`config.mk`:
```
export PLATFORM = ihp-sg13g2
export DESIGN_NAME = decode_stage_flat
export DESIGN_NICKNAME = d
export VERILOG_FILES = /design/src/rtl/decode_stage_pkg.sv /design/src/rtl/decode_stage_if.sv /design/src/rtl/decode_stage_scoreboard.sv /design/src/rtl/decode_stage.sv /design/src/flat_wrapper.sv
export SDC_FILE = /design/constraint.sdc
export NUM_CORES = 1
export LEC_CHECK = 0
export BUFFER_PORTS_ARGS = -buffer_cell sg13g2_buf_4
export CAP_MARGIN = 25
export CORE_MARGIN = 22
export CORE_UTILIZATION = 45
export CTS_CLUSTER_DIAMETER = 100
export DETAILED_ROUTE_END_ITERATION = 12
export PLACE_DENSITY = 0.78
export RECOVER_POWER = 50
export SYNTH_ARGS = -nofsm -noshare
export SYNTH_HDL_FRONTEND = slang
export SYNTH_SLANG_ARGS = --single-unit
export TNS_END_PERCENT = 20
```
`constraint.sdc`:
```
create_clock -name clk -period 2.7 [get_ports clk]
set_input_delay 0.54 -clock clk [delete_from_list [all_inputs] [get_ports clk]]
set_output_delay 0.54 -clock clk [all_outputs]
set_load 0.02 [all_outputs]
```
`src/rtl/decode_stage_pkg.sv`:
```
// LC-3b decode definitions: opcode encodings, the link register index and the
// decoded control bundle shared by the decode stage and its scoreboard.
package decode_stage_pkg;

  localparam int NREG_DEF = 8;
  localparam int XLEN_DEF = 16;
  localparam int REG_W    = 3;

  localparam logic [3:0] OP_BR   = 4'h0;
  localparam logic [3:0] OP_ADD  = 4'h1;
  localparam logic [3:0] OP_LDB  = 4'h2;
  localparam logic [3:0] OP_STB  = 4'h3;
  localparam logic [3:0] OP_JSR  = 4'h4;
  localparam logic [3:0] OP_AND  = 4'h5;
  localparam logic [3:0] OP_LDW  = 4'h6;
  localparam logic [3:0] OP_STW  = 4'h7;
  localparam logic [3:0] OP_RTI  = 4'h8;
  localparam logic [3:0] OP_XOR  = 4'h9;
  localparam logic [3:0] OP_RSVA = 4'hA;
  localparam logic [3:0] OP_RSVB = 4'hB;
  localparam logic [3:0] OP_JMP  = 4'hC;
  localparam logic [3:0] OP_SHF  = 4'hD;
  localparam logic [3:0] OP_LEA  = 4'hE;
  localparam logic [3:0] OP_TRAP = 4'hF;

  localparam logic [REG_W-1:0] R7 = 3'd7;

  typedef struct packed {
    logic             ld_reg;
    logic             ld_cc;
    logic             use_sr1;
    logic             use_sr2;
    logic             use_cc;
    logic [REG_W-1:0] dr;
  } ctrl_t;

  // Stores carry their data register in the DR field, so SR2 is taken from IR[11:9].
  function automatic logic is_store(input logic [3:0] op);
    return (op == OP_STB) || (op == OP_STW);
  endfunction

endpackage

```
`src/rtl/decode_stage_if.sv`:
```
// Fetch, register-file, writeback and execute-side signals of the decode stage.
// slave is the decode stage's view; master is the surrounding pipeline's view.
interface decode_stage_if
  import decode_stage_pkg::*;
#(
  parameter int NREG = NREG_DEF,
  parameter int XLEN = XLEN_DEF
);
  localparam int SELW = $clog2(NREG);

  logic            if_valid;
  logic [XLEN-1:0] if_ir;
  logic [XLEN-1:0] if_npc;
  logic            if_ready;
  logic            flush;

  logic [SELW-1:0] rf_sr1;
  logic [SELW-1:0] rf_sr2;
  logic [XLEN-1:0] rf_sr1_data;
  logic [XLEN-1:0] rf_sr2_data;

  logic            wb_we;
  logic [SELW-1:0] wb_dr;
  logic [XLEN-1:0] wb_data;
  logic            wb_cc_we;

  logic            de_valid;
  logic            de_ready;
  logic [XLEN-1:0] de_ir;
  logic [XLEN-1:0] de_npc;
  logic [XLEN-1:0] de_sr1_val;
  logic [XLEN-1:0] de_sr2_val;
  logic [SELW-1:0] de_dr;
  logic            de_ld_reg;
  logic            de_ld_cc;

  modport slave (
    input  if_valid, if_ir, if_npc, flush,
    input  rf_sr1_data, rf_sr2_data,
    input  wb_we, wb_dr, wb_data, wb_cc_we,
    input  de_ready,
    output if_ready, rf_sr1, rf_sr2,
    output de_valid, de_ir, de_npc, de_sr1_val, de_sr2_val, de_dr, de_ld_reg, de_ld_cc
  );

  modport master (
    output if_valid, if_ir, if_npc, flush,
    output rf_sr1_data, rf_sr2_data,
    output wb_we, wb_dr, wb_data, wb_cc_we,
    output de_ready,
    input  if_ready, rf_sr1, rf_sr2,
    input  de_valid, de_ir, de_npc, de_sr1_val, de_sr2_val, de_dr, de_ld_reg, de_ld_cc
  );

endinterface

```
`src/rtl/decode_stage_scoreboard.sv`:
```
// Pending-write tracker: one bit per architectural register plus one for NZP.
// Queries report an entry as free when writeback is clearing it this cycle.
module decode_scoreboard
  import decode_stage_pkg::*;
#(
  parameter int NREG = NREG_DEF
) (
  input  logic                    clk,
  input  logic                    rst,
  input  logic                    set_reg,
  input  logic [$clog2(NREG)-1:0] set_dr,
  input  logic                    set_cc,
  input  logic                    clr_reg,
  input  logic [$clog2(NREG)-1:0] clr_dr,
  input  logic                    clr_cc,
  input  logic [$clog2(NREG)-1:0] q_sr1,
  input  logic [$clog2(NREG)-1:0] q_sr2,
  input  logic [$clog2(NREG)-1:0] q_dr,
  output logic                    sr1_busy,
  output logic                    sr2_busy,
  output logic                    dr_busy,
  output logic                    cc_busy
);

  logic [NREG-1:0] pend_q;
  logic [NREG-1:0] pend_d;
  logic [NREG-1:0] set_mask;
  logic [NREG-1:0] clr_mask;
  logic [NREG-1:0] live;
  logic            cc_q;
  logic            cc_d;

  // Clear is applied before set so an issue and a writeback to the same entry leave it pending.
  always_comb begin
    set_mask = '0;
    clr_mask = '0;
    if (set_reg) set_mask[set_dr] = 1'b1;
    if (clr_reg) clr_mask[clr_dr] = 1'b1;
    pend_d = (pend_q & ~clr_mask) | set_mask;
    cc_d   = (cc_q & ~clr_cc) | set_cc;
  end

  always_ff @(posedge clk) begin
    if (rst) begin
      pend_q <= '0;
      cc_q   <= 1'b0;
    end else begin
      pend_q <= pend_d;
      cc_q   <= cc_d;
    end
  end

  assign live     = pend_q & ~clr_mask;
  assign sr1_busy = live[q_sr1];
  assign sr2_busy = live[q_sr2];
  assign dr_busy  = live[q_dr];
  assign cc_busy  = cc_q & ~clr_cc;

endmodule

```
`src/rtl/decode_stage.sv`:
```
// LC-3b decode stage: one-entry instruction latch, opcode decode, writeback bypass
// on the operand reads and scoreboard-gated issue toward execute.
module decode_stage
  import decode_stage_pkg::*;
#(
  parameter int NREG = NREG_DEF,
  parameter int XLEN = XLEN_DEF
) (
  input logic          clk,
  input logic          rst,
  decode_stage_if.slave bus
);

  localparam int SELW = $clog2(NREG);

  logic            vld_p0;
  logic [XLEN-1:0] ir_p0;
  logic [XLEN-1:0] npc_p0;

  ctrl_t           ctrl;
  logic [SELW-1:0] sr1_sel;
  logic [SELW-1:0] sr2_sel;
  logic            sr1_busy;
  logic            sr2_busy;
  logic            dr_busy;
  logic            cc_busy;
  logic            stall;
  logic            issue;
  logic            handoff;
  logic            accept;
  logic            load;

  function automatic ctrl_t decode(input logic [XLEN-1:0] ir);
    ctrl_t c;
    c    = '0;
    c.dr = ir[11:9];
    case (ir[15:12])
      OP_ADD, OP_AND, OP_XOR: begin
        c.use_sr1 = 1'b1;
        c.use_sr2 = ~ir[5];
        c.ld_reg  = 1'b1;
        c.ld_cc   = 1'b1;
      end
      OP_SHF, OP_LDB, OP_LDW: begin
        c.use_sr1 = 1'b1;
        c.ld_reg  = 1'b1;
        c.ld_cc   = 1'b1;
      end
      OP_LEA: c.ld_reg = 1'b1;
      OP_STB, OP_STW: begin
        c.use_sr1 = 1'b1;
        c.use_sr2 = 1'b1;
      end
      OP_JMP: c.use_sr1 = 1'b1;
      OP_JSR: begin
        // IR[11]=0 is JSRR, which jumps through BaseR.
        c.use_sr1 = ~ir[11];
        c.ld_reg  = 1'b1;
        c.dr      = R7;
      end
      OP_TRAP: begin
        c.ld_reg = 1'b1;
        c.dr     = R7;
      end
      OP_BR: c.use_cc = |ir[11:9];
      default: c = '0;
    endcase
    return c;
  endfunction

  function automatic logic [XLEN-1:0] bypass(input logic [SELW-1:0] sel,
                                             input logic [XLEN-1:0] rf_data,
                                             input logic            we,
                                             input logic [SELW-1:0] dr,
                                             input logic [XLEN-1:0] data);
    return (we && (dr == sel)) ? data : rf_data;
  endfunction

  assign ctrl    = decode(ir_p0);
  assign sr1_sel = ir_p0[8:6];
  assign sr2_sel = is_store(ir_p0[15:12]) ? ir_p0[11:9] : ir_p0[2:0];

  decode_scoreboard #(.NREG(NREG)) u_sb (
    .clk     (clk),
    .rst     (rst),
    .set_reg (handoff & ctrl.ld_reg),
    .set_dr  (ctrl.dr),
    .set_cc  (handoff & ctrl.ld_cc),
    .clr_reg (bus.wb_we),
    .clr_dr  (bus.wb_dr),
    .clr_cc  (bus.wb_cc_we),
    .q_sr1   (sr1_sel),
    .q_sr2   (sr2_sel),
    .q_dr    (ctrl.dr),
    .sr1_busy(sr1_busy),
    .sr2_busy(sr2_busy),
    .dr_busy (dr_busy),
    .cc_busy (cc_busy)
  );

  assign stall   = (ctrl.use_sr1 & sr1_busy) | (ctrl.use_sr2 & sr2_busy) |
                   (ctrl.ld_reg & dr_busy)   | (ctrl.use_cc & cc_busy);
  assign issue   = vld_p0 & ~stall & ~bus.flush;
  assign handoff = issue & bus.de_ready;
  assign accept  = ~vld_p0 | handoff;
  assign load    = bus.if_valid & accept & ~bus.flush;

  // p0: fetch -> decode latch; empties on handoff or flush, reloads on the same edge.
  always_ff @(posedge clk) begin
    if (rst) begin
      vld_p0 <= 1'b0;
      ir_p0  <= '0;
      npc_p0 <= '0;
    end else if (load) begin
      vld_p0 <= 1'b1;
      ir_p0  <= bus.if_ir;
      npc_p0 <= bus.if_npc;
    end else if (handoff || bus.flush) begin
      vld_p0 <= 1'b0;
    end
  end

  assign bus.if_ready   = accept;
  assign bus.rf_sr1     = sr1_sel;
  assign bus.rf_sr2     = sr2_sel;
  assign bus.de_valid   = issue;
  assign bus.de_ir      = ir_p0;
  assign bus.de_npc     = npc_p0;
  assign bus.de_dr      = ctrl.dr;
  assign bus.de_ld_reg  = ctrl.ld_reg;
  assign bus.de_ld_cc   = ctrl.ld_cc;
  assign bus.de_sr1_val = bypass(sr1_sel, bus.rf_sr1_data, bus.wb_we, bus.wb_dr, bus.wb_data);
  assign bus.de_sr2_val = bypass(sr2_sel, bus.rf_sr2_data, bus.wb_we, bus.wb_dr, bus.wb_data);

endmodule

```
`src/flat_wrapper.sv`:
```
// flat-port wrapper written by rule: the top's interface ports become plain ports
module decode_stage_flat import decode_stage_pkg::*;
#(
  parameter int NREG = NREG_DEF,
  parameter int XLEN = XLEN_DEF
)
  (clk, rst, bus_if_valid, bus_if_ir, bus_if_npc, bus_flush, bus_rf_sr1_data, bus_rf_sr2_data, bus_wb_we, bus_wb_dr, bus_wb_data, bus_wb_cc_we, bus_de_ready, bus_if_ready, bus_rf_sr1, bus_rf_sr2, bus_de_valid, bus_de_ir, bus_de_npc, bus_de_sr1_val, bus_de_sr2_val, bus_de_dr, bus_de_ld_reg, bus_de_ld_cc);
  decode_stage_if #(.NREG(NREG), .XLEN(XLEN)) bus_i ();
  input logic clk;
  input logic rst;
  input wire logic [$bits(bus_i.if_valid)-1:0] bus_if_valid;
  input wire logic [$bits(bus_i.if_ir)-1:0] bus_if_ir;
  input wire logic [$bits(bus_i.if_npc)-1:0] bus_if_npc;
  input wire logic [$bits(bus_i.flush)-1:0] bus_flush;
  input wire logic [$bits(bus_i.rf_sr1_data)-1:0] bus_rf_sr1_data;
  input wire logic [$bits(bus_i.rf_sr2_data)-1:0] bus_rf_sr2_data;
  input wire logic [$bits(bus_i.wb_we)-1:0] bus_wb_we;
  input wire logic [$bits(bus_i.wb_dr)-1:0] bus_wb_dr;
  input wire logic [$bits(bus_i.wb_data)-1:0] bus_wb_data;
  input wire logic [$bits(bus_i.wb_cc_we)-1:0] bus_wb_cc_we;
  input wire logic [$bits(bus_i.de_ready)-1:0] bus_de_ready;
  output wire logic [$bits(bus_i.if_ready)-1:0] bus_if_ready;
  output wire logic [$bits(bus_i.rf_sr1)-1:0] bus_rf_sr1;
  output wire logic [$bits(bus_i.rf_sr2)-1:0] bus_rf_sr2;
  output wire logic [$bits(bus_i.de_valid)-1:0] bus_de_valid;
  output wire logic [$bits(bus_i.de_ir)-1:0] bus_de_ir;
  output wire logic [$bits(bus_i.de_npc)-1:0] bus_de_npc;
  output wire logic [$bits(bus_i.de_sr1_val)-1:0] bus_de_sr1_val;
  output wire logic [$bits(bus_i.de_sr2_val)-1:0] bus_de_sr2_val;
  output wire logic [$bits(bus_i.de_dr)-1:0] bus_de_dr;
  output wire logic [$bits(bus_i.de_ld_reg)-1:0] bus_de_ld_reg;
  output wire logic [$bits(bus_i.de_ld_cc)-1:0] bus_de_ld_cc;
  assign bus_i.if_valid = bus_if_valid;
  assign bus_i.if_ir = bus_if_ir;
  assign bus_i.if_npc = bus_if_npc;
  assign bus_i.flush = bus_flush;
  assign bus_i.rf_sr1_data = bus_rf_sr1_data;
  assign bus_i.rf_sr2_data = bus_rf_sr2_data;
  assign bus_i.wb_we = bus_wb_we;
  assign bus_i.wb_dr = bus_wb_dr;
  assign bus_i.wb_data = bus_wb_data;
  assign bus_i.wb_cc_we = bus_wb_cc_we;
  assign bus_i.de_ready = bus_de_ready;
  assign bus_if_ready = bus_i.if_ready;
  assign bus_rf_sr1 = bus_i.rf_sr1;
  assign bus_rf_sr2 = bus_i.rf_sr2;
  assign bus_de_valid = bus_i.de_valid;
  assign bus_de_ir = bus_i.de_ir;
  assign bus_de_npc = bus_i.de_npc;
  assign bus_de_sr1_val = bus_i.de_sr1_val;
  assign bus_de_sr2_val = bus_i.de_sr2_val;
  assign bus_de_dr = bus_i.de_dr;
  assign bus_de_ld_reg = bus_i.de_ld_reg;
  assign bus_de_ld_cc = bus_i.de_ld_cc;
  decode_stage #(.NREG(NREG), .XLEN(XLEN)) u_core (.clk(clk), .rst(rst), .bus(bus_i));
endmodule
```
`ihp-sg13g2_excerpts/config.mk`:
```
# From ihp-sg13g2/config.mk (excerpt)
# A value set with ?= is a default, which the design's own settings replace.
export DONT_USE_CELLS += \
sg13g2_lgcp_1 \
sg13g2_sighold \
sg13g2_slgcp_1 \
sg13g2_dfrbp_2
export CORE_MARGIN ?= 17.5
export PLACE_DENSITY ?= 0.65
export MIN_ROUTING_LAYER    ?= Metal2
export MAX_ROUTING_LAYER    ?= Metal5
```
`ihp-sg13g2_excerpts/tech.lef`:
```
# From ihp-sg13g2/lef/sg13g2_tech.lef (excerpt)
LAYER Metal1
  TYPE ROUTING ;
  DIRECTION HORIZONTAL ;
  PITCH 0.42 ;
  WIDTH 0.16 ;
END Metal1
LAYER Metal2
  TYPE ROUTING ;
  DIRECTION VERTICAL ;
  PITCH 0.48 ;
  WIDTH 0.20 ;
END Metal2
LAYER Metal3
  TYPE ROUTING ;
  DIRECTION HORIZONTAL ;
  PITCH 0.42 ;
  WIDTH 0.20 ;
END Metal3
LAYER Metal4
  TYPE ROUTING ;
  DIRECTION VERTICAL ;
  PITCH 0.48 ;
  WIDTH 0.20 ;
END Metal4
LAYER Metal5
  TYPE ROUTING ;
  DIRECTION HORIZONTAL ;
  PITCH 0.42 ;
  WIDTH 0.20 ;
END Metal5
# From ihp-sg13g2/lef/sg13g2_stdcell.lef (excerpt)
SITE CoreSite
  CLASS CORE ;
  SIZE 0.48 BY 3.78 ;
END CoreSite
```
`ihp-sg13g2_excerpts/setRC.tcl`:
```
# From ihp-sg13g2/setRC.tcl (excerpt)
# kohm/um and pF/um, for estimates until the routed wires are extracted.
set_layer_rc -layer Metal2 -resistance 2.53519E-03 -capacitance 1.69121E-04
set_layer_rc -layer Metal3 -resistance 1.54329E-03 -capacitance 1.82832E-04
set_layer_rc -layer Metal4 -resistance 6.31424E-04 -capacitance 1.66454E-04
set_layer_rc -layer Metal5 -resistance 6.84051E-04 -capacitance 8.57431E-05
set_wire_rc -signal -resistance 2.07259E-03 -capacitance 1.73072E-04
set_wire_rc -clock -resistance 2.48603E-03 -capacitance 1.44812E-04
```
`ihp-sg13g2_excerpts/cells.lib`:
```
/* Excerpt of the cell library that the flow read, with its values unchanged. Cells: for some kinds
   of gate, the type with the most instances after synthesis (run 1). It also covers part of the
   worst setup path after layout (run 1). Some of that path's arcs have their delay table, with only
   the index points near the path's slews and loads. Where several tables fit an arc's edges, the
   slowest sets its delay; tables that set no delay on this path are left out. Other cells,
   attributes and tables are omitted. */
/* ihp-sg13g2/lib/sg13g2_stdcell_typ_1p20V_25C.lib */
library (sg13g2_stdcell_typ_1p20V_25C) {
  delay_model : table_lookup;
  capacitive_load_unit (1,pf);
  leakage_power_unit : "1pW";
  time_unit : "1ns";
  voltage_unit : "1V";
  input_threshold_pct_fall : 50;
  input_threshold_pct_rise : 50;
  nom_temperature : 25;
  nom_voltage : 1.2;
  output_threshold_pct_fall : 50;
  output_threshold_pct_rise : 50;
  slew_lower_threshold_pct_fall : 20;
  slew_lower_threshold_pct_rise : 20;
  slew_upper_threshold_pct_fall : 80;
  slew_upper_threshold_pct_rise : 80;
  operating_conditions (sg13g2_stdcell_typ_1p20V_25C) {
    process : 1;
    temperature : 25;
    voltage : 1.2;
  }
  lu_table_template (TIMING_DELAY_7x7ds1) {
    variable_1 : input_net_transition;
    variable_2 : total_output_net_capacitance;
  }
  cell (sg13g2_a221oi_1) {
    area : 14.5152;
    pin (Y) {
      direction : "output";
      function : "!((A1*A2)+(B1*B2)+C1)";
      timing () {
        related_pin : "A2";
        timing_sense : negative_unate;
        timing_type : combinational;
        when : "(A1 * B1 * !B2 * !C1)";
        cell_rise (TIMING_DELAY_7x7ds1) {
          index_1 ("0.0186, 0.0966");
          index_2 ("0.001, 0.0234");
          values ( \
            "0.118621, 0.318279", \
            "0.148888, 0.349803" \
          );
        }
      }
    }
    pin (A1) {
      direction : "input";
      capacitance : 0.00296655;
      rise_capacitance : 0.00294125;
      fall_capacitance : 0.00299185;
    }
    pin (A2) {
      direction : "input";
      capacitance : 0.00300247;
      rise_capacitance : 0.00305076;
      fall_capacitance : 0.00295419;
    }
    pin (B1) {
      direction : "input";
      capacitance : 0.00292453;
      rise_capacitance : 0.00291621;
      fall_capacitance : 0.00293285;
    }
    pin (B2) {
      direction : "input";
      capacitance : 0.00302059;
      rise_capacitance : 0.00308525;
      fall_capacitance : 0.00295594;
    }
    pin (C1) {
      direction : "input";
      capacitance : 0.0028559;
      rise_capacitance : 0.00293337;
      fall_capacitance : 0.00277843;
    }
  }
  cell (sg13g2_a22oi_1) {
    area : 10.8486;
    pin (Y) {
      direction : "output";
      function : "!((A1*A2)+(B1*B2))";
      timing () {
        related_pin : "B1";
        timing_sense : negative_unate;
        timing_type : combinational;
        when : "(A1 * !A2)";
        cell_fall (TIMING_DELAY_7x7ds1) {
          index_1 ("0.0186, 0.0966");
          index_2 ("0.001, 0.0234, 0.039");
          values ( \
            "0.0392895, 0.132523, 0.196442", \
            "0.0650739, 0.169775, 0.234439" \
          );
        }
      }
    }
    pin (A1) {
      direction : "input";
      capacitance : 0.00310361;
      rise_capacitance : 0.00308057;
      fall_capacitance : 0.00312665;
    }
    pin (A2) {
      direction : "input";
      capacitance : 0.00309569;
      rise_capacitance : 0.00314706;
      fall_capacitance : 0.00304433;
    }
    pin (B1) {
      direction : "input";
      capacitance : 0.00303787;
      rise_capacitance : 0.00317505;
      fall_capacitance : 0.0029007;
    }
    pin (B2) {
      direction : "input";
      capacitance : 0.00301539;
      rise_capacitance : 0.00307879;
      fall_capacitance : 0.002952;
    }
  }
  cell (sg13g2_buf_4) {
    area : 14.5152;
    pin (X) {
      direction : "output";
      function : "A";
      timing () {
        related_pin : "A";
        timing_sense : positive_unate;
        timing_type : combinational;
        cell_rise (TIMING_DELAY_7x7ds1) {
          index_1 ("0.0186, 0.0966");
          index_2 ("0.001, 0.0936, 0.156");
          values ( \
            "0.0708627, 0.146472, 0.190494", \
            "0.112562, 0.189354, 0.233147" \
          );
        }
        cell_fall (TIMING_DELAY_7x7ds1) {
          index_1 ("0.0186, 0.0966");
          index_2 ("0.001, 0.0936, 0.156");
          values ( \
            "0.0624446, 0.126646, 0.162059", \
            "0.0998451, 0.165055, 0.200625" \
          );
        }
      }
    }
    pin (A) {
      direction : "input";
      capacitance : 0.00370215;
      rise_capacitance : 0.0038592;
      fall_capacitance : 0.00354511;
    }
  }
  cell (sg13g2_dfrbpq_1) {
    area : 48.9888;
    cell_leakage_power : 510.516;
    pin (Q) {
      direction : "output";
      function : "IQ";
    }
    pin (CLK) {
      direction : "input";
      capacitance : 0.00276968;
      rise_capacitance : 0.00296935;
      fall_capacitance : 0.00253673;
    }
    pin (D) {
      direction : "input";
      capacitance : 0.00141962;
      rise_capacitance : 0.00140953;
      fall_capacitance : 0.00142972;
    }
    pin (RESET_B) {
      direction : "input";
      capacitance : 0.00508666;
      rise_capacitance : 0.00509659;
      fall_capacitance : 0.00507838;
    }
    ff (IQ,IQN) {
      clear : "RESET_B'";
      clocked_on : "CLK";
      next_state : "D";
    }
  }
  cell (sg13g2_mux2_1) {
    area : 18.144;
    cell_leakage_power : 246.339;
    pin (X) {
      direction : "output";
      function : "(!S*A0)+(S*A1)";
    }
    pin (A0) {
      direction : "input";
      capacitance : 0.00278055;
      rise_capacitance : 0.00282301;
      fall_capacitance : 0.00273808;
    }
    pin (A1) {
      direction : "input";
      capacitance : 0.00288461;
      rise_capacitance : 0.0029269;
      fall_capacitance : 0.00284232;
    }
    pin (S) {
      direction : "input";
      capacitance : 0.00505031;
      rise_capacitance : 0.00509659;
      fall_capacitance : 0.00500403;
    }
  }
  cell (sg13g2_mux4_1) {
    area : 38.1024;
    pin (X) {
      direction : "output";
      function : "(A0*(!S0*!S1))+(A1*(S0*!S1))+(A2*(!S0*S1))+(A3*(S0*S1))";
      timing () {
        related_pin : "A2";
        timing_sense : positive_unate;
        timing_type : combinational;
        cell_rise (TIMING_DELAY_7x7ds1) {
          index_1 ("0.0966, 0.174, 0.3294");
          index_2 ("0.001, 0.0234");
          values ( \
            "0.176387, 0.257096", \
            "0.204682, 0.286403", \
            "0.24978, 0.334543" \
          );
        }
      }
    }
    pin (A0) {
      direction : "input";
      capacitance : 0.0027824;
      rise_capacitance : 0.00282588;
      fall_capacitance : 0.00273892;
    }
    pin (A1) {
      direction : "input";
      capacitance : 0.00275974;
      rise_capacitance : 0.00280055;
      fall_capacitance : 0.00271894;
    }
    pin (A2) {
      direction : "input";
      capacitance : 0.00278105;
      rise_capacitance : 0.0028228;
      fall_capacitance : 0.0027393;
    }
    pin (A3) {
      direction : "input";
      capacitance : 0.00284281;
      rise_capacitance : 0.00288339;
      fall_capacitance : 0.00280222;
    }
    pin (S0) {
      direction : "input";
      capacitance : 0.00824878;
      rise_capacitance : 0.00983066;
      fall_capacitance : 0.0066669;
    }
    pin (S1) {
      direction : "input";
      capacitance : 0.00501805;
      rise_capacitance : 0.0050733;
      fall_capacitance : 0.0049628;
    }
  }
  cell (sg13g2_nand3_1) {
    area : 9.072;
    pin (Y) {
      direction : "output";
      function : "!(A*B*C)";
      timing () {
        related_pin : "C";
        timing_sense : negative_unate;
        timing_type : combinational;
        cell_fall (TIMING_DELAY_7x7ds1) {
          index_1 ("0.174, 0.3294, 0.6408");
          index_2 ("0.001, 0.0234, 0.039");
          values ( \
            "0.099889, 0.250183, 0.344842", \
            "0.123249, 0.295429, 0.395541", \
            "0.153729, 0.37037, 0.482429" \
          );
        }
      }
    }
    pin (A) {
      direction : "input";
      capacitance : 0.00287977;
      rise_capacitance : 0.00291574;
      fall_capacitance : 0.0028438;
    }
    pin (B) {
      direction : "input";
      capacitance : 0.00300949;
      rise_capacitance : 0.00311491;
      fall_capacitance : 0.00290407;
    }
    pin (C) {
      direction : "input";
      capacitance : 0.00297917;
      rise_capacitance : 0.00310025;
      fall_capacitance : 0.00285809;
    }
  }
  cell (sg13g2_nor2b_1) {
    area : 9.072;
    cell_leakage_power : 130.258;
    pin (Y) {
      direction : "output";
      function : "!(A+!B_N)";
    }
    pin (A) {
      direction : "input";
      capacitance : 0.00292348;
      rise_capacitance : 0.00299738;
      fall_capacitance : 0.00284958;
    }
    pin (B_N) {
      direction : "input";
      capacitance : 0.00226593;
      rise_capacitance : 0.00229613;
      fall_capacitance : 0.00223574;
    }
  }
  cell (sg13g2_o21ai_1) {
    area : 9.072;
    cell_leakage_power : 126.64;
    pin (Y) {
      direction : "output";
      function : "!((A1+A2)*B1)";
      timing () {
        related_pin : "A2";
        timing_sense : negative_unate;
        timing_type : combinational;
        cell_rise (TIMING_DELAY_7x7ds1) {
          index_1 ("0.0966, 0.174");
          index_2 ("0.001, 0.0234, 0.039");
          values ( \
            "0.0878974, 0.251992, 0.359716", \
            "0.108542, 0.286795, 0.394957" \
          );
        }
      }
    }
    pin (A1) {
      direction : "input";
      capacitance : 0.00337155;
      rise_capacitance : 0.00346418;
      fall_capacitance : 0.00327892;
    }
    pin (A2) {
      direction : "input";
      capacitance : 0.0033406;
      rise_capacitance : 0.00352754;
      fall_capacitance : 0.00315366;
    }
    pin (B1) {
      direction : "input";
      capacitance : 0.00320963;
      rise_capacitance : 0.00329962;
      fall_capacitance : 0.00311964;
    }
  }
}
```
### Yosys cells after proc, flatten, opt, wreduce, memory -nomap -nowiden

Index checks and enable logic that the tools add are counted.
Widths: inputs -> output; s select.

* bitwise gates (word level): 26
* equality and inequality tests: 14
* magnitude comparators: 6
* multiplexer cells: 23
* reduce and logical (&&, ||, !) cells: 16

Operator list (count)
* $mux 16: 2
* $eq 4x4->1 const B: 5
* $reduce_or 9->1: 2
* $eq 4x3->1 const B: 4
* $lt 3x4->1 const B: 4
* $mux 8: 2
* $and 1x1->1: 12
* $reduce_or 11->1: 1
* $mux 1: 10
* $bmux 1 s3: 3
* $and 8x8->8: 1
* $eq 4x2->1 const B: 2
* $not 8->8: 1
* $or 8x8->8: 1
* $demux 1 s3: 2
* $eq 3x3->1: 2
* $ge 3x1->1 const B: 2
* $not 1->1: 6
* $pmux 3 s2: 1
* $reduce_or 3->1: 2
* $reduce_or 6->1: 1
* $or 1x1->1: 5
* $eq 4x1->1 const B: 1
* $logic_and 1x1->1: 4
* 6 further kinds: 9

* logic and storage cells: 90
* bits of input ports: 90
* bits in registers: 42
* output and inout bits: 77

### Longest topological paths before layout

Gate-level depths: netlist (run 1).

* depth in word-level cells: 21
* mapped depth: 13
* depth with buffers taken out: 10

### Cells and area by module

From an unflattened synthesis (run 1), not the netlist that was laid out.

* cells, all modules: 369
* area total of the unflattened synthesis: 5623.3 µm²

Modules (own cells, without submodules)
* decode_stage: seq. area each 1616.6 µm², area each 4422.2 µm², instances 1, cells each 295
* decode_scoreboard: seq. area each 440.9 µm², area each 1201.1 µm², instances 1, cells each 74

### Least setup slack after synthesis (run 1)

No wires, ideal clock.

* path type: register to output
* start: reg u_core.ir_p0[15], in the netlist u_core.bus.de_ir[15]
* end: out bus_de_sr2_val[10]
* buffers on the path: 4
* arrival time: 1790 ps
* setup slack: 370 ps
* cell stages (with the launch flop): 10
* data required time: 2160 ps
* cells stage by stage: dfrbpq_1 buf_16 nand3b_1 buf_4 o21ai_1 xnor2_1 and4_1 buf_1 buf_1 mux2_1

* cells in the longest elaborated chain, start to end: 6
* elaborated cells between the ends (all ways): 7
* those cells by class: 3 x eq/ne; 2 x mux; 2 x reduce/logical

RTL lines
* from (decl): line decode_stage.sv:17 `logic [XLEN-1:0] ir_p0;`
* from (signal assigned): line decode_stage.sv:116 `ir_p0 <= bus.if_ir;`
* $eq 4x2->1 or $eq 4x3->1 (tied branches): line decode_stage_pkg.sv:39 `return (op == OP_STB) || (op == OP_STW);`
* $logic_or 1x1->1 *: line decode_stage_pkg.sv:39
* $mux 3 *: line decode_stage.sv:81 `assign sr2_sel = is_store(ir_p0[15:12]) ? ir_p0[11:9] : ir_p0[2:0];`
* net bus_rf_sr2[2]: line flat_wrapper.sv:24 `output wire logic [$bits(bus_i.rf_sr2)-1:0] bus_rf_sr2;`
* $eq 3x3->1 *: line decode_stage.sv:76 `return (we && (dr == sel)) ? data : rf_data;`
* $logic_and 1x1->1 *: line decode_stage.sv:76
* $mux 16 *: line decode_stage.sv:76
* to (decl): line flat_wrapper.sv:29 `output wire logic [$bits(bus_i.de_sr2_val)-1:0] bus_de_sr2_val;`

The timed path passes the listed nets; every way through them passes the cells marked *.

### Worst setup path after layout (run 1)

* start: in bus_wb_dr[0]
* end: out bus_if_ready

* cells in the longest elaborated chain, start to end: 18
* elaborated cells between the ends (all ways): 25
* those cells by class: 2 x order compare; 9 x mux; 13 x bitwise; 1 x reduce/logical

RTL lines
* from (decl): line flat_wrapper.sv:18 `input wire logic [$bits(bus_i.wb_dr)-1:0] bus_wb_dr;`
* $lt 3x4->1 (not written as such) or $ge 3x1->1 (tied branches): line decode_stage_scoreboard.sv:38 `if (clr_reg) clr_mask[clr_dr] = 1'b1;`
* $logic_and 1x1->1 (not written as such): line decode_stage_scoreboard.sv:38
* $mux 1 (not written as such): line decode_stage_scoreboard.sv:38
* $demux 1 s3 *: line decode_stage_scoreboard.sv:38
* $mux 8 *: line decode_stage_scoreboard.sv:38
* $not 8->8 *: line decode_stage_scoreboard.sv:53 `assign live = pend_q & ~clr_mask;`
* $and 8x8->8 *: line decode_stage_scoreboard.sv:53
* $bmux 1 s3, on equally long branches: line decode_stage_scoreboard.sv:54, decode_stage_scoreboard.sv:55
* $mux 1, on equally long branches: line decode_stage_scoreboard.sv:54, decode_stage_scoreboard.sv:55
* $and 1x1->1: line decode_stage.sv:101 `assign stall = (ctrl.use_sr1 & sr1_busy) | (ctrl.use_sr2 & sr2_busy) |`
* $or 1x1->1: line decode_stage.sv:101
* $or 1x1->1 *: line decode_stage.sv:101
* $or 1x1->1 *: line decode_stage.sv:102 `(ctrl.ld_reg & dr_busy) | (ctrl.use_cc & cc_busy);`
* $not 1->1 *: line decode_stage.sv:103 `assign issue = vld_p0 & ~stall & ~bus.flush;`
* $and 1x1->1 * (2 in series): line decode_stage.sv:103
* $and 1x1->1 *: line decode_stage.sv:104 `assign handoff = issue & bus.de_ready;`
* $or 1x1->1 *: line decode_stage.sv:105 `assign accept = ~vld_p0 | handoff;`
* to (decl): line flat_wrapper.sv:22 `output wire logic [$bits(bus_i.if_ready)-1:0] bus_if_ready;`

Every way passes the cells marked *; elsewhere a longest branch is shown, timed or not. The select of a mux whose other input is x is not followed.

### The excerpt's cells in the synthesized netlist (run 1)

Cells by type
* mux2_1: count 68, total area 1233.8 µm²
* nor2b_1: count 63, total area 571.5 µm²
* dfrbpq_1: count 42, total area 2057.5 µm²
* o21ai_1: count 25, total area 226.8 µm²
* a221oi_1: count 7, total area 101.6 µm²
* buf_4: count 6, total area 87.1 µm²
* nand3_1: count 6, total area 54.4 µm²
* a22oi_1: count 3, total area 32.5 µm²
* mux4_1: count 1, total area 38.1 µm²
* types not in the excerpt (25): count 134, total area 1279.2 µm²
* all cells: count 355, total area 5682.6 µm²

### Slew, load and delay along the final worst setup path (run 1)

Extracted parasitics: loads include the wires, and delays are computed at the effective capacitance, not at the whole load.

* path type: input to output
* arrival at the input port: 0.5400 ns

Arc by arc
* buf_4: timing arc A->X, edges fall->fall, wire delay to the input 0.0001 ns, input slew 0.0002 ns, load capacitance 0.0202 pF, arc delay 0.0668 ns
* nand2b_1: timing arc A_N->Y, edges fall->fall, wire delay to the input 0.0002 ns, input slew 0.0288 ns, load capacitance 0.0182 pF, arc delay 0.1406 ns
* o21ai_1: timing arc A2->Y, edges fall->rise, wire delay to the input 0.0002 ns, input slew 0.1153 ns, load capacitance 0.0246 pF, arc delay 0.2686 ns
* mux4_1: timing arc A2->X, edges rise->rise, wire delay to the input 0.0004 ns, input slew 0.2694 ns, load capacitance 0.0038 pF, arc delay 0.2427 ns
* a22oi_1: timing arc B1->Y, edges rise->fall, wire delay to the input 0.0000 ns, input slew 0.0416 ns, load capacitance 0.0076 pF, arc delay 0.0754 ns
* a221oi_1: timing arc A2->Y, edges fall->rise, wire delay to the input 0.0001 ns, input slew 0.0813 ns, load capacitance 0.0151 pF, arc delay 0.2695 ns
* nand3_1: timing arc C->Y, edges rise->fall, wire delay to the input 0.0002 ns, input slew 0.2467 ns, load capacitance 0.0210 pF, arc delay 0.2541 ns
* nand2_1: timing arc B->Y, edges fall->rise, wire delay to the input 0.0002 ns, input slew 0.2088 ns, load capacitance 0.0056 pF, arc delay 0.0929 ns
* buf_4: timing arc A->X, edges rise->rise, wire delay to the input 0.0000 ns, input slew 0.0686 ns, load capacitance 0.0236 pF, arc delay 0.1161 ns

* arrival time: 2.0685 ns
* data required time: 2.1600 ns
* setup slack: 0.0915 ns

==> qor.yml, run 1 <==
synthesis:
  synth_sequential_area_ratio_pct: 36.2
  synth_top_cells_by_count: "mux2_1 (68), nor2b_1 (63), dfrbpq_1 (42), o21ai_1 (25), buf_1 (23)"
  synth_top_area_cell: "dfrbpq_1"
  yosys_warnings: 1
  yosys.cell_count.top_type: "mux2_1"
  cell_variety_after_synth: 34
  syn-cell-area_um2: 5680
  synth.area.top_cells: "dfrbpq_1 (36%), mux2_1 (22%), nor2b_1 (10%)"
  synth_top_area_share_pct: 36.2
  synthFlopType: "dfrbpq_1"
  synth_area_per_cell_um2: 16.0
  ys_seq_elements: 42
  netlist_instances: 355
cells_and_area:
  area.growth.synth_to_final_pct: 45.2
  drive_above_1_share_pct: 27.9
  antenna_cells_inserted: 0
  final_net_count: 663
  num-fill-cells: 617
outcome:
  status: "finished clean"
floorplanning:
  tap_cell_count: 0
  die_width_um: 156
  floorplan.die.height_um: 156
  placement_rows: 29
  pin_count: 167
  initial_utilization_pct: 46.4
  dieArea_um2: 24500
  core_region_area_um2: 12300
clocking:
  cts.hold.buffers_added: 0
  clk_path_buf_depth: 2
  clock_tree_from_tritoncts: "built"
  cts_htree_levels: 3
  cts-buffers-inserted: 9
  clkLatencyLatePin_ns: 0.23
  clk_transition_reported_paths_ns: 0.05
  cts_sinks: 42
  root_buffer: "buf_4"
drt:
  first_pass_iters: 4
  first_iter_violations: 188
  drc: 0
  routed-via-count: 3121
  avgViaCountPerCell: 5.41
  route.antenna.remaining_nets: 0
  routed_wirelength_um: 16300
  routedWlPerCell_um: 28.3
setup_path:
  cp_cell_sequence: "buf_4 -> nand2b_1 -> o21ai_1 -> mux4_1 -> a22oi_1 -> a221oi_1 -> nand3_1 -> nand2_1 -> buf_4"
  crit_path_max_fanout: 4
  arrival_ns: 2.07
  crit_path_end_kind: "primary output"
  setup.reg_to_reg.worst_slack_ns: 0.37
  critPathLaunchType: "primary input"
  worstSetupPathType: "primary input to primary output"
  r2r_end: "u_core.bus.de_npc[3]$_SDFFE_PP0P_"
  slowest_stage: "o21ai_1"
  worstPathRequired_ns: 2.16
  crit_path_max_incr_delay_ns: 0.27
  timing.critical_path.mode_cell: "buf_4"
  reg2regPathDepth: 11
  critical_path.reg2reg.startpoint: "u_core.bus.de_ir[13]$_SDFFE_PP0P_"
power_and_ir_drop:
  power.leakage_nw: 313
  vdd.ir_drop.worst_v: 0.00365
  power_per_cell_area_nw_per_um2: 184
grt:
  remaining_overflow_grt: 0
  initial_antenna_violation_count: 0
  grt_pass1_vias: 3157
  maximum_number_of_pins_on_one_net_before_global_route_repair: 9
  grtUsageTotal_pct: 8.98
  first_pass_grt_wire_length_um: 23600
job:
  max-cap-violations: 0
sta:
  timing_hold_violations_final: 0
  final_number_of_max_transition_violations: 0
  fmaxAchievable_mhz: 383
  max_fanout_violation_count: 0
  timing.final.setup_violations: 0
  timing.max_slew.rel_slack_pct: 87.6
  skew_ns: 0.00516
  unrepaired_setup_endpoints_after_global_routing: "yes"
  layout_worst_path_cycle_share_pct: 96.6
  worst_slew_pin_slew_ns: 0.311
  finalWorstPathRequiredPeriod_ns: 2.61
  total_negative_slack_ns: 0
  post-route-worst-setup-slack_ns: 0.0915
  fin_hold_ws_ns: 0.323
placement:
  detailed_place_hpwl_um: 14300
  place_worst_setup_slack_ns: 0.111
  i_o_buffers: 166
  gp_congestion: 0.653
worst_hold_path:
  hold_path_end: "u_core.u_sb.cc_q$_SDFF_PP0_"
  min-delay-start: "u_core.u_sb.cc_q$_SDFF_PP0_"
  timing.hold.worst.class: "flip-flop to flip-flop"
  worstHoldPathCells: 2
==> worst max-delay path: cells and delay by family <==
| kind | cells | cell delay (ns) |
|---|---|---|
| and+or+nand+nor | 3 | 0.48 |
| muxes | 1 | 0.24 |
| AOI/OAI and AO/OA | 3 | 0.62 |
| buffers and inverters | 2 | 0.19 |
==> cell families after synthesis <==
logic type | after synthesis | synth area share [%]
simple gates | 139 | 22.0
mux | 71 | 23.1
compound gates | 49 | 9.10
buf+inv | 47 | 7.95
flops | 42 | 36.2
xor+xnor | 6 | 1.53
other cells | 1 | 0.128
==> timing repair <==
| action | in CTS | in global routing |
|---|---|---|
| setup buffers | 0 | 3 |
| gates resized for setup | 0 | 1 |
| setup endpoints to repair | 0 | 9 |
==> sequential cells by signal (all words and copies together) (netlist names) <==
| name | count |
|---|---|
| u_core.vld_p0 | 1 |
| u_core.bus.de_npc | 16 |
| u_core.u_sb.cc_q | 1 |
| u_core.u_sb.pend_q | 8 |
| u_core.bus.de_ir | 16 |
==> metal layers <==
layer   routed length (um)  track usage [%]
Metal5                   0                0
Metal4                 707            0.171
Metal3                8400             15.4
Metal2                7240             21.0
==> metrics by stage <==
stage / util [%] / instances / area (um^2) / power, mW
6_report: 67.3 / 577 / 8250 / 1.52
5_1_grt: 67.3 / 577 / 8250 / 1.58
4_1_cts: 68.6 / 574 / 8400 / 1.54
3_5_place_dp: 67.2 / 559 / 8240 / 1.27
3_3_place_gp: 67.2 / 559 / 8240 / 1.26
2_1_floorplan: - / 396 / 5980 / 1.08
==> placed cells by master (no fill, tap or decap), drive strengths merged, types with 3 or more instances in the layout <==
cell type    n
nor2b       63
and2         6
nand2b       9
buf        209
a21oi        9
nor2        15
inv         19
mux2        70
a21o         5
xnor2        6
o21ai       25
nor4         3
tiehi       42
nand3        6
a22oi        3
nand2       16
a221oi       7
nand4        6
or2          7
dfrbpq      42
==> power breakdown <==
part           internal, mW  switching (mW)  total [mW]
Clock                 0.129           0.147       0.276
Sequential            0.869          0.0147       0.884
Combinational         0.200           0.161       0.361
Total                  1.20           0.323        1.52
==> worst max path at each step <==
stage | startpoint | end | slack [ns] | depth (start not counted)
6_report | bus_wb_dr[0] | bus_if_ready | 0.09 | 9
5_1_grt | u_core.bus.de_ir[13]$_SDFFE_PP0P_ | bus_if_ready | -0.03 | 10
4_1_cts | u_core.bus.de_ir[12]$_SDFFE_PP0P_ | bus_de_sr2_val[2] | 0.003 | 7
3_5_place_dp | bus_wb_dr[0] | u_core.bus.de_npc[3]$_SDFFE_PP0P_ | 0.11 | 10
3_3_place_gp | bus_wb_dr[0] | u_core.bus.de_ir[1]$_SDFFE_PP0P_ | 0.13 | 10
2_1_floorplan | u_core.bus.de_ir[15]$_SDFFE_PP0P_ | bus_de_sr2_val[10] | 0.37 | 9
==> cell type report <==
type | count | area [um^2] | share of cell area, %
Clock inverter | 6 | 32.7 | 0.396
Clock buffer | 9 | 131 | 1.58
Tie cell | 42 | 305 | 3.69
Inverter | 13 | 72.6 | 0.880
Multi-Input combinational cell | 265 | 3170 | 38.4
Timing Repair Buffer | 200 | 2480 | 30.1
Sequential cell | 42 | 2060 | 24.9
(Power assumes the default switching activity.)
==> run 2, diff against run 1 <==
--- a/config.mk
+++ b/config.mk
@@ -5,13 +5,15 @@
 export SDC_FILE = /design/constraint.sdc
 export NUM_CORES = 1
 export LEC_CHECK = 0
-export BUFFER_PORTS_ARGS = -buffer_cell sg13g2_buf_4
 export CAP_MARGIN = 25
 export CORE_MARGIN = 22
 export CORE_UTILIZATION = 45
 export CTS_CLUSTER_DIAMETER = 100
+export CTS_CLUSTER_SIZE = 5
 export DETAILED_ROUTE_END_ITERATION = 12
-export PLACE_DENSITY = 0.78
+export DONT_BUFFER_PORTS = 1
+export MAX_ROUTING_LAYER = Metal4
+export PLACE_DENSITY = 0.63
 export RECOVER_POWER = 50
 export SYNTH_ARGS = -nofsm -noshare
 export SYNTH_HDL_FRONTEND = slang
==> run 2 against run 1 <==
Effect of this change:
- register-to-register slack lost 0.02 ns
- sequential power rose by 2%
- total power is 9.9% lower
- sequential share of layout area up 9.4 points
- die area unchanged
- routed wire length is 18% lower
- flip-flop and latch count is the same
- clock skew is 0.0068 ns higher
- largest power group unchanged
- count of clock-buffer cells in the layout stayed put
- cell area shrank 27%
- fmax is 3.3% higher
- highest routed layer unchanged
==> qor.yml, run 2 (synthesis results as in run 1) <==
outcome:
  status: "finished clean"
sta:
  skew_ns: 0.0120
  final_number_of_max_transition_violations: 0
  unrepaired_setup_endpoints_after_global_routing: "no"
  worst_slew_pin_slew_ns: 0.375
  fin_hold_ws_ns: 0.332
  timing.final.setup_violations: 0
  total_negative_slack_ns: 0
  max_fanout_violation_count: 0
  timing_hold_violations_final: 0
  fmaxAchievable_mhz: 396
  timing.max_slew.rel_slack_pct: 85.1
  post-route-worst-setup-slack_ns: 0.174
  finalWorstPathRequiredPeriod_ns: 2.53
  layout_worst_path_cycle_share_pct: 93.6
floorplanning:
  dieArea_um2: 24500
  placement_rows: 29
  die_width_um: 156
  tap_cell_count: 0
  core_region_area_um2: 12300
  floorplan.die.height_um: 156
  initial_utilization_pct: 46.4
  pin_count: 167
placement:
  i_o_buffers: 0
  gp_congestion: 0.744
  detailed_place_hpwl_um: 11200
  place_worst_setup_slack_ns: 0.181
  numPlacedInstances: 385
  post_dp_cell_area_um2: 5790
worst_hold_path:
  min-delay-start: "u_core.u_sb.cc_q$_SDFF_PP0_"
  hold_path_end: "u_core.u_sb.cc_q$_SDFF_PP0_"
  worstHoldPathCells: 2
  timing.hold.worst.class: "flip-flop to flip-flop"
cells_and_area:
  final_util_pct: 48.9
  layout_commonest_cell: "mux2_1"
  antenna_cells_inserted: 0
  drive_above_1_share_pct: 5.45
  final_net_count: 490
  layout.cells.most_common_list: "mux2_1 (68), nor2b_1 (63), dfrbpq_1 (42), tiehi (42), o21ai_1 (25)"
  num-fill-cells: 735
  area.growth.synth_to_final_pct: 5.49
  design_area_um2: 5990
  finalNonFillerCells: 404
clocking:
  clkLatencyLatePin_ns: 0.24
  clock_tree_from_tritoncts: "built"
  cts-buffers-inserted: 9
  clk_path_buf_depth: 2
  cts_htree_levels: 3
  root_buffer: "buf_4"
  cts_sinks: 42
  clk_transition_reported_paths_ns: 0.04
drt:
  wl_metal3_um: 5730
  dr_wl_metal4_um: 173
  drt_metal2_wl_um: 7490
  drc: 0
  avgViaCountPerCell: 5.94
  first_iter_violations: 108
  routed-via-count: 2398
  highest_layer: "Metal4"
  routedWlPerCell_um: 33.2
  first_pass_iters: 4
  routed_wirelength_um: 13400
  route.antenna.remaining_nets: 0
grt:
  grt_pass1_vias: 2549
  remaining_overflow_grt: 0
  first_pass_grt_wire_length_um: 19100
  grtUsageTotal_pct: 10.0
  initial_antenna_violation_count: 0
  maximum_number_of_pins_on_one_net_before_global_route_repair: 76
setup_path:
  setup.reg_to_reg.worst_slack_ns: 0.35
  reg2regPathDepth: 11
  critPathLaunchType: "flip-flop"
  arrival_ns: 1.99
  worstSetupPathType: "flip-flop to primary output"
  crit_path_max_incr_delay_ns: 0.29
  slowest_stage: "dfrbpq_1"
  crit_path_max_fanout: 5
  crit_path_end_kind: "primary output"
  worstPathRequired_ns: 2.16
  cp_cell_sequence: "nand3b_1 -> buf_4 -> mux2_2 -> mux2_1 -> a22oi_1 -> or2_1 -> a221oi_1 -> nand3_1 -> nand2_1 -> buf_8"
  critical_path.reg2reg.startpoint: "u_core.bus.de_ir[12]$_SDFFE_PP0P_"
  r2r_end: "u_core.bus.de_ir[2]$_SDFFE_PP0P_"
power_and_ir_drop:
  power_per_cell_area_nw_per_um2: 229
  totalPowerFinal_mw: 1.37
  power.leakage_nw: 412
  vdd.ir_drop.worst_v: 0.00180
job:
  max-cap-violations: 0
[run 2: changes by cell type in the layout (fill, tap and decap cells not counted), sizes merged]
cell / previous run / this run
buf: 209 / 36
[run 2: what timing repair did]
item                                    in CTS  in global routing
endpoints found under the setup margin       9                  1
hold endpoints to repair                     0                  0
gates resized for setup                      0                  2
pin swaps                                    2                  1
setup buffers                                2                  2
hold buffers                                 0                  0
[run 2: worst max-delay path by stage]
stage / startpoint / endpoint / slack [ns] / cells after the start
floorplan: u_core.bus.de_ir[15]$_SDFFE_PP0P_ / bus_de_sr2_val[10] / 0.37 / 9
global placement: bus_wb_dr[0] / u_core.bus.de_npc[15]$_SDFFE_PP0P_ / 0.21 / 9
detailed placement: bus_wb_dr[0] / u_core.bus.de_ir[2]$_SDFFE_PP0P_ / 0.18 / 9
CTS: u_core.bus.de_ir[15]$_SDFFE_PP0P_ / bus_if_ready / 0.15 / 9
global route: u_core.bus.de_ir[12]$_SDFFE_PP0P_ / bus_de_sr2_val[2] / 0.02 / 8
finish: u_core.bus.de_ir[12]$_SDFFE_PP0P_ / bus_if_ready / 0.17 / 10
[run 2: layer usage]
metal | vias up | track usage, %
Metal1 | 1289 | -
Metal2 | 1081 | 19.0
Metal3 | 28 | 10.8
Metal4 | 0 | 0
Metal5 | - | -
[run 2: power breakdown]
part,switching (mW),total (mW),internal [mW]
Combinational,0.103,0.191,0.0882
Clock,0.150,0.279,0.129
Sequential,0.0304,0.900,0.869
Total,0.283,1.37,1.09
[run 2: worst max-delay path, delay by kind of cell (launching register included)]
kind / cells / cell delay (ns)
buffers and inverters: 2 / 0.21
AOI/OAI and AO/OA: 2 / 0.27
and+or+nand+nor: 4 / 0.60
DFF: 1 / 0.29
muxes: 2 / 0.38
[run 2: cell type report]
type	count	area, um^2	area share, %
Clock inverter	6	32.7	0.545
Inverter	13	72.6	1.21
Timing Repair Buffer	27	227	3.78
Multi-Input combinational cell	265	3170	52.9
Sequential cell	42	2060	34.3
Tie cell	42	305	5.08
Clock buffer	9	131	2.18
==> run 3, diff against run 2 <==
==> constraint.sdc (replaced) <==
create_clock -name clk -period 2.7 [get_ports clk]
set_input_delay 0.135 -clock clk [delete_from_list [all_inputs] [get_ports clk]]
set_output_delay 0.135 -clock clk [all_outputs]
set_load 0.02 [all_outputs]
==> run 3 against run 2 <==
Effect of this change:
- hold slack got worse by 0.26 ns
- non-clock buffer count fell by 4
- largest cell class unchanged
- fmax rose by 3.0%
- clock skew fell by 0.0080 ns
- count of clock-buffer cells in the layout did not move
- utilization fell by 0.31 points
- cell area fell by 0.64%
- critical path type is now flip-flop to flip-flop
- total power fell by 0.76%
- sequential share of layout area rose by 0.22 points
- via count rose by 1.4%
- die area did not move
==> qor.yml, run 3 (synthesis results as in run 1) <==
cells_and_area:
  layout_commonest_cell: "mux2_1"
  finalNonFillerCells: 400
  area.growth.synth_to_final_pct: 4.82
  seq_area_um2: 2060
  drive_above_1_share_pct: 3.50
  num-fill-cells: 738
  multi_input_area_um2: 3160
  final_net_count: 486
  layout.cells.most_common_list: "mux2_1 (69), nor2b_1 (63), dfrbpq_1 (42), tiehi (42), o21ai_1 (25)"
  antenna_cells_inserted: 0
sta:
  max_fanout_violation_count: 0
  worst_slew_pin_slew_ns: 0.380
  timing_hold_violations_final: 0
  total_negative_slack_ns: 0
  finalWorstPathRequiredPeriod_ns: 2.45
  skew_ns: 0.00395
  fmaxAchievable_mhz: 408
  unrepaired_setup_endpoints_after_global_routing: "no"
  layout_worst_path_cycle_share_pct: 90.8
  final_number_of_max_transition_violations: 0
  timing.final.setup_violations: 0
  timing.max_slew.rel_slack_pct: 84.9
floorplanning:
  initial_utilization_pct: 46.4
  dieArea_um2: 24500
  die_width_um: 156
  core_region_area_um2: 12300
  floorplan.die.height_um: 156
  pin_count: 167
  tap_cell_count: 0
  placement_rows: 29
grt:
  grtUsageTotal_pct: 10.2
  maximum_number_of_pins_on_one_net_before_global_route_repair: 72
  grt_pass1_vias: 2586
  initial_antenna_violation_count: 0
  remaining_overflow_grt: 0
  first_pass_grt_wire_length_um: 19500
setup_path:
  worstSetupPathType: "flip-flop to flip-flop"
  crit_path_end_kind: "flip-flop"
  cp_cell_sequence: "nand3b_1 -> mux2_2 -> mux2_1 -> a22oi_1 -> or2_1 -> a221oi_1 -> nand3_1 -> a21oi_2 -> buf_1 -> mux2_1"
  arrival_ns: 2.57
  crit_path_max_incr_delay_ns: 0.30
  crit_path_max_fanout: 8
  worstPathRequired_ns: 2.82
  slowest_stage: "mux2_2"
  timing.critical_path.mode_cell: "mux2_1"
  top_family_by_delay_on_critical_path: "multiplexers"
  critPathLaunchType: "flip-flop"
  worstPathBufferInverterCount: 1
clocking:
  clk_transition_reported_paths_ns: 0.04
  clk_path_buf_depth: 2
  cts_htree_levels: 3
  clkLatencyLatePin_ns: 0.23
  cts-buffers-inserted: 9
  cts_sinks: 42
  clock_tree_from_tritoncts: "built"
  root_buffer: "buf_4"
  post-cts-setup-buffers: 0
drt:
  routed_wirelength_um: 13500
  drc: 0
  first_iter_violations: 129
  first_pass_iters: 4
  route.antenna.remaining_nets: 0
  avgViaCountPerCell: 6.08
  routed-via-count: 2431
  routedWlPerCell_um: 33.7
power_and_ir_drop:
  power_per_cell_area_nw_per_um2: 228
  power.leakage_nw: 416
  vdd.ir_drop.worst_v: 0.00285
  totalPowerFinal_mw: 1.36
placement:
  detailed_place_hpwl_um: 11300
  i_o_buffers: 0
  gp_congestion: 0.742
  numPlacedInstances: 382
job:
  max-cap-violations: 0
worst_hold_path:
  timing.hold.worst.class: "primary input to flip-flop"
outcome:
  status: "finished clean"
==> run 3: cell type report <==
cell class                      count  share of cell area (%)
Sequential cell                    42                    34.5
Inverter                           13                    1.22
Tie cell                           42                    5.12
Clock buffer                        9                    2.19
Clock inverter                      6                   0.548
Timing Repair Buffer               23                    3.26
Multi-Input combinational cell    265                    53.1
==> run 3: final timing paths <==
check / start / to / slack (ns) / cells after the start
max: u_core.bus.de_ir[12]$_SDFFE_PP0P_ / u_core.bus.de_ir[13]$_SDFFE_PP0P_ / 0.25 / 10
min: rst / u_core.bus.de_npc[12]$_SDFFE_PP0P_ / 0.07 / 2
max reg2reg: u_core.bus.de_ir[12]$_SDFFE_PP0P_ / u_core.bus.de_ir[13]$_SDFFE_PP0P_ / 0.25 / 10
min reg2reg: u_core.u_sb.cc_q$_SDFF_PP0_ / u_core.u_sb.cc_q$_SDFF_PP0_ / 0.35 / 2
==> run 3: power by group <==
part / internal [mW] / switching (mW) / total (mW)
registers: 0.870 / 0.0288 / 0.899
clock network: 0.129 / 0.140 / 0.269
logic: 0.0873 / 0.105 / 0.192
total: 1.09 / 0.273 / 1.36
==> run 3: metal layers <==
layer	vias to the layer above	global-route usage (%)	wire length (um)
Metal2	1115	19.0	7280
Metal5	-	-	0
Metal4	0	0	286
Metal1	1281	-	-
Metal3	35	11.3	5910
==> run 3: stage by stage <==
step | area [um^2] | utilization (%) | setup WS [ns] | hold slack, ns
floorplan | 5980 | - | 0.615 | 0.194
global placement | 5750 | 46.9 | 0.367 | 0.198
detailed placement | 5750 | 46.9 | 0.257 | 0.200
CTS | 5960 | 48.6 | 0.244 | 0.0618
global route | 5960 | 48.6 | 0.0608 | 0.0603
finish | 5960 | 48.6 | 0.247 | 0.0714
==> run 3: timing repair <==
action	CTS	global route
hold buffers	3	0
hold endpoints to repair	6	0
resized for setup	0	0
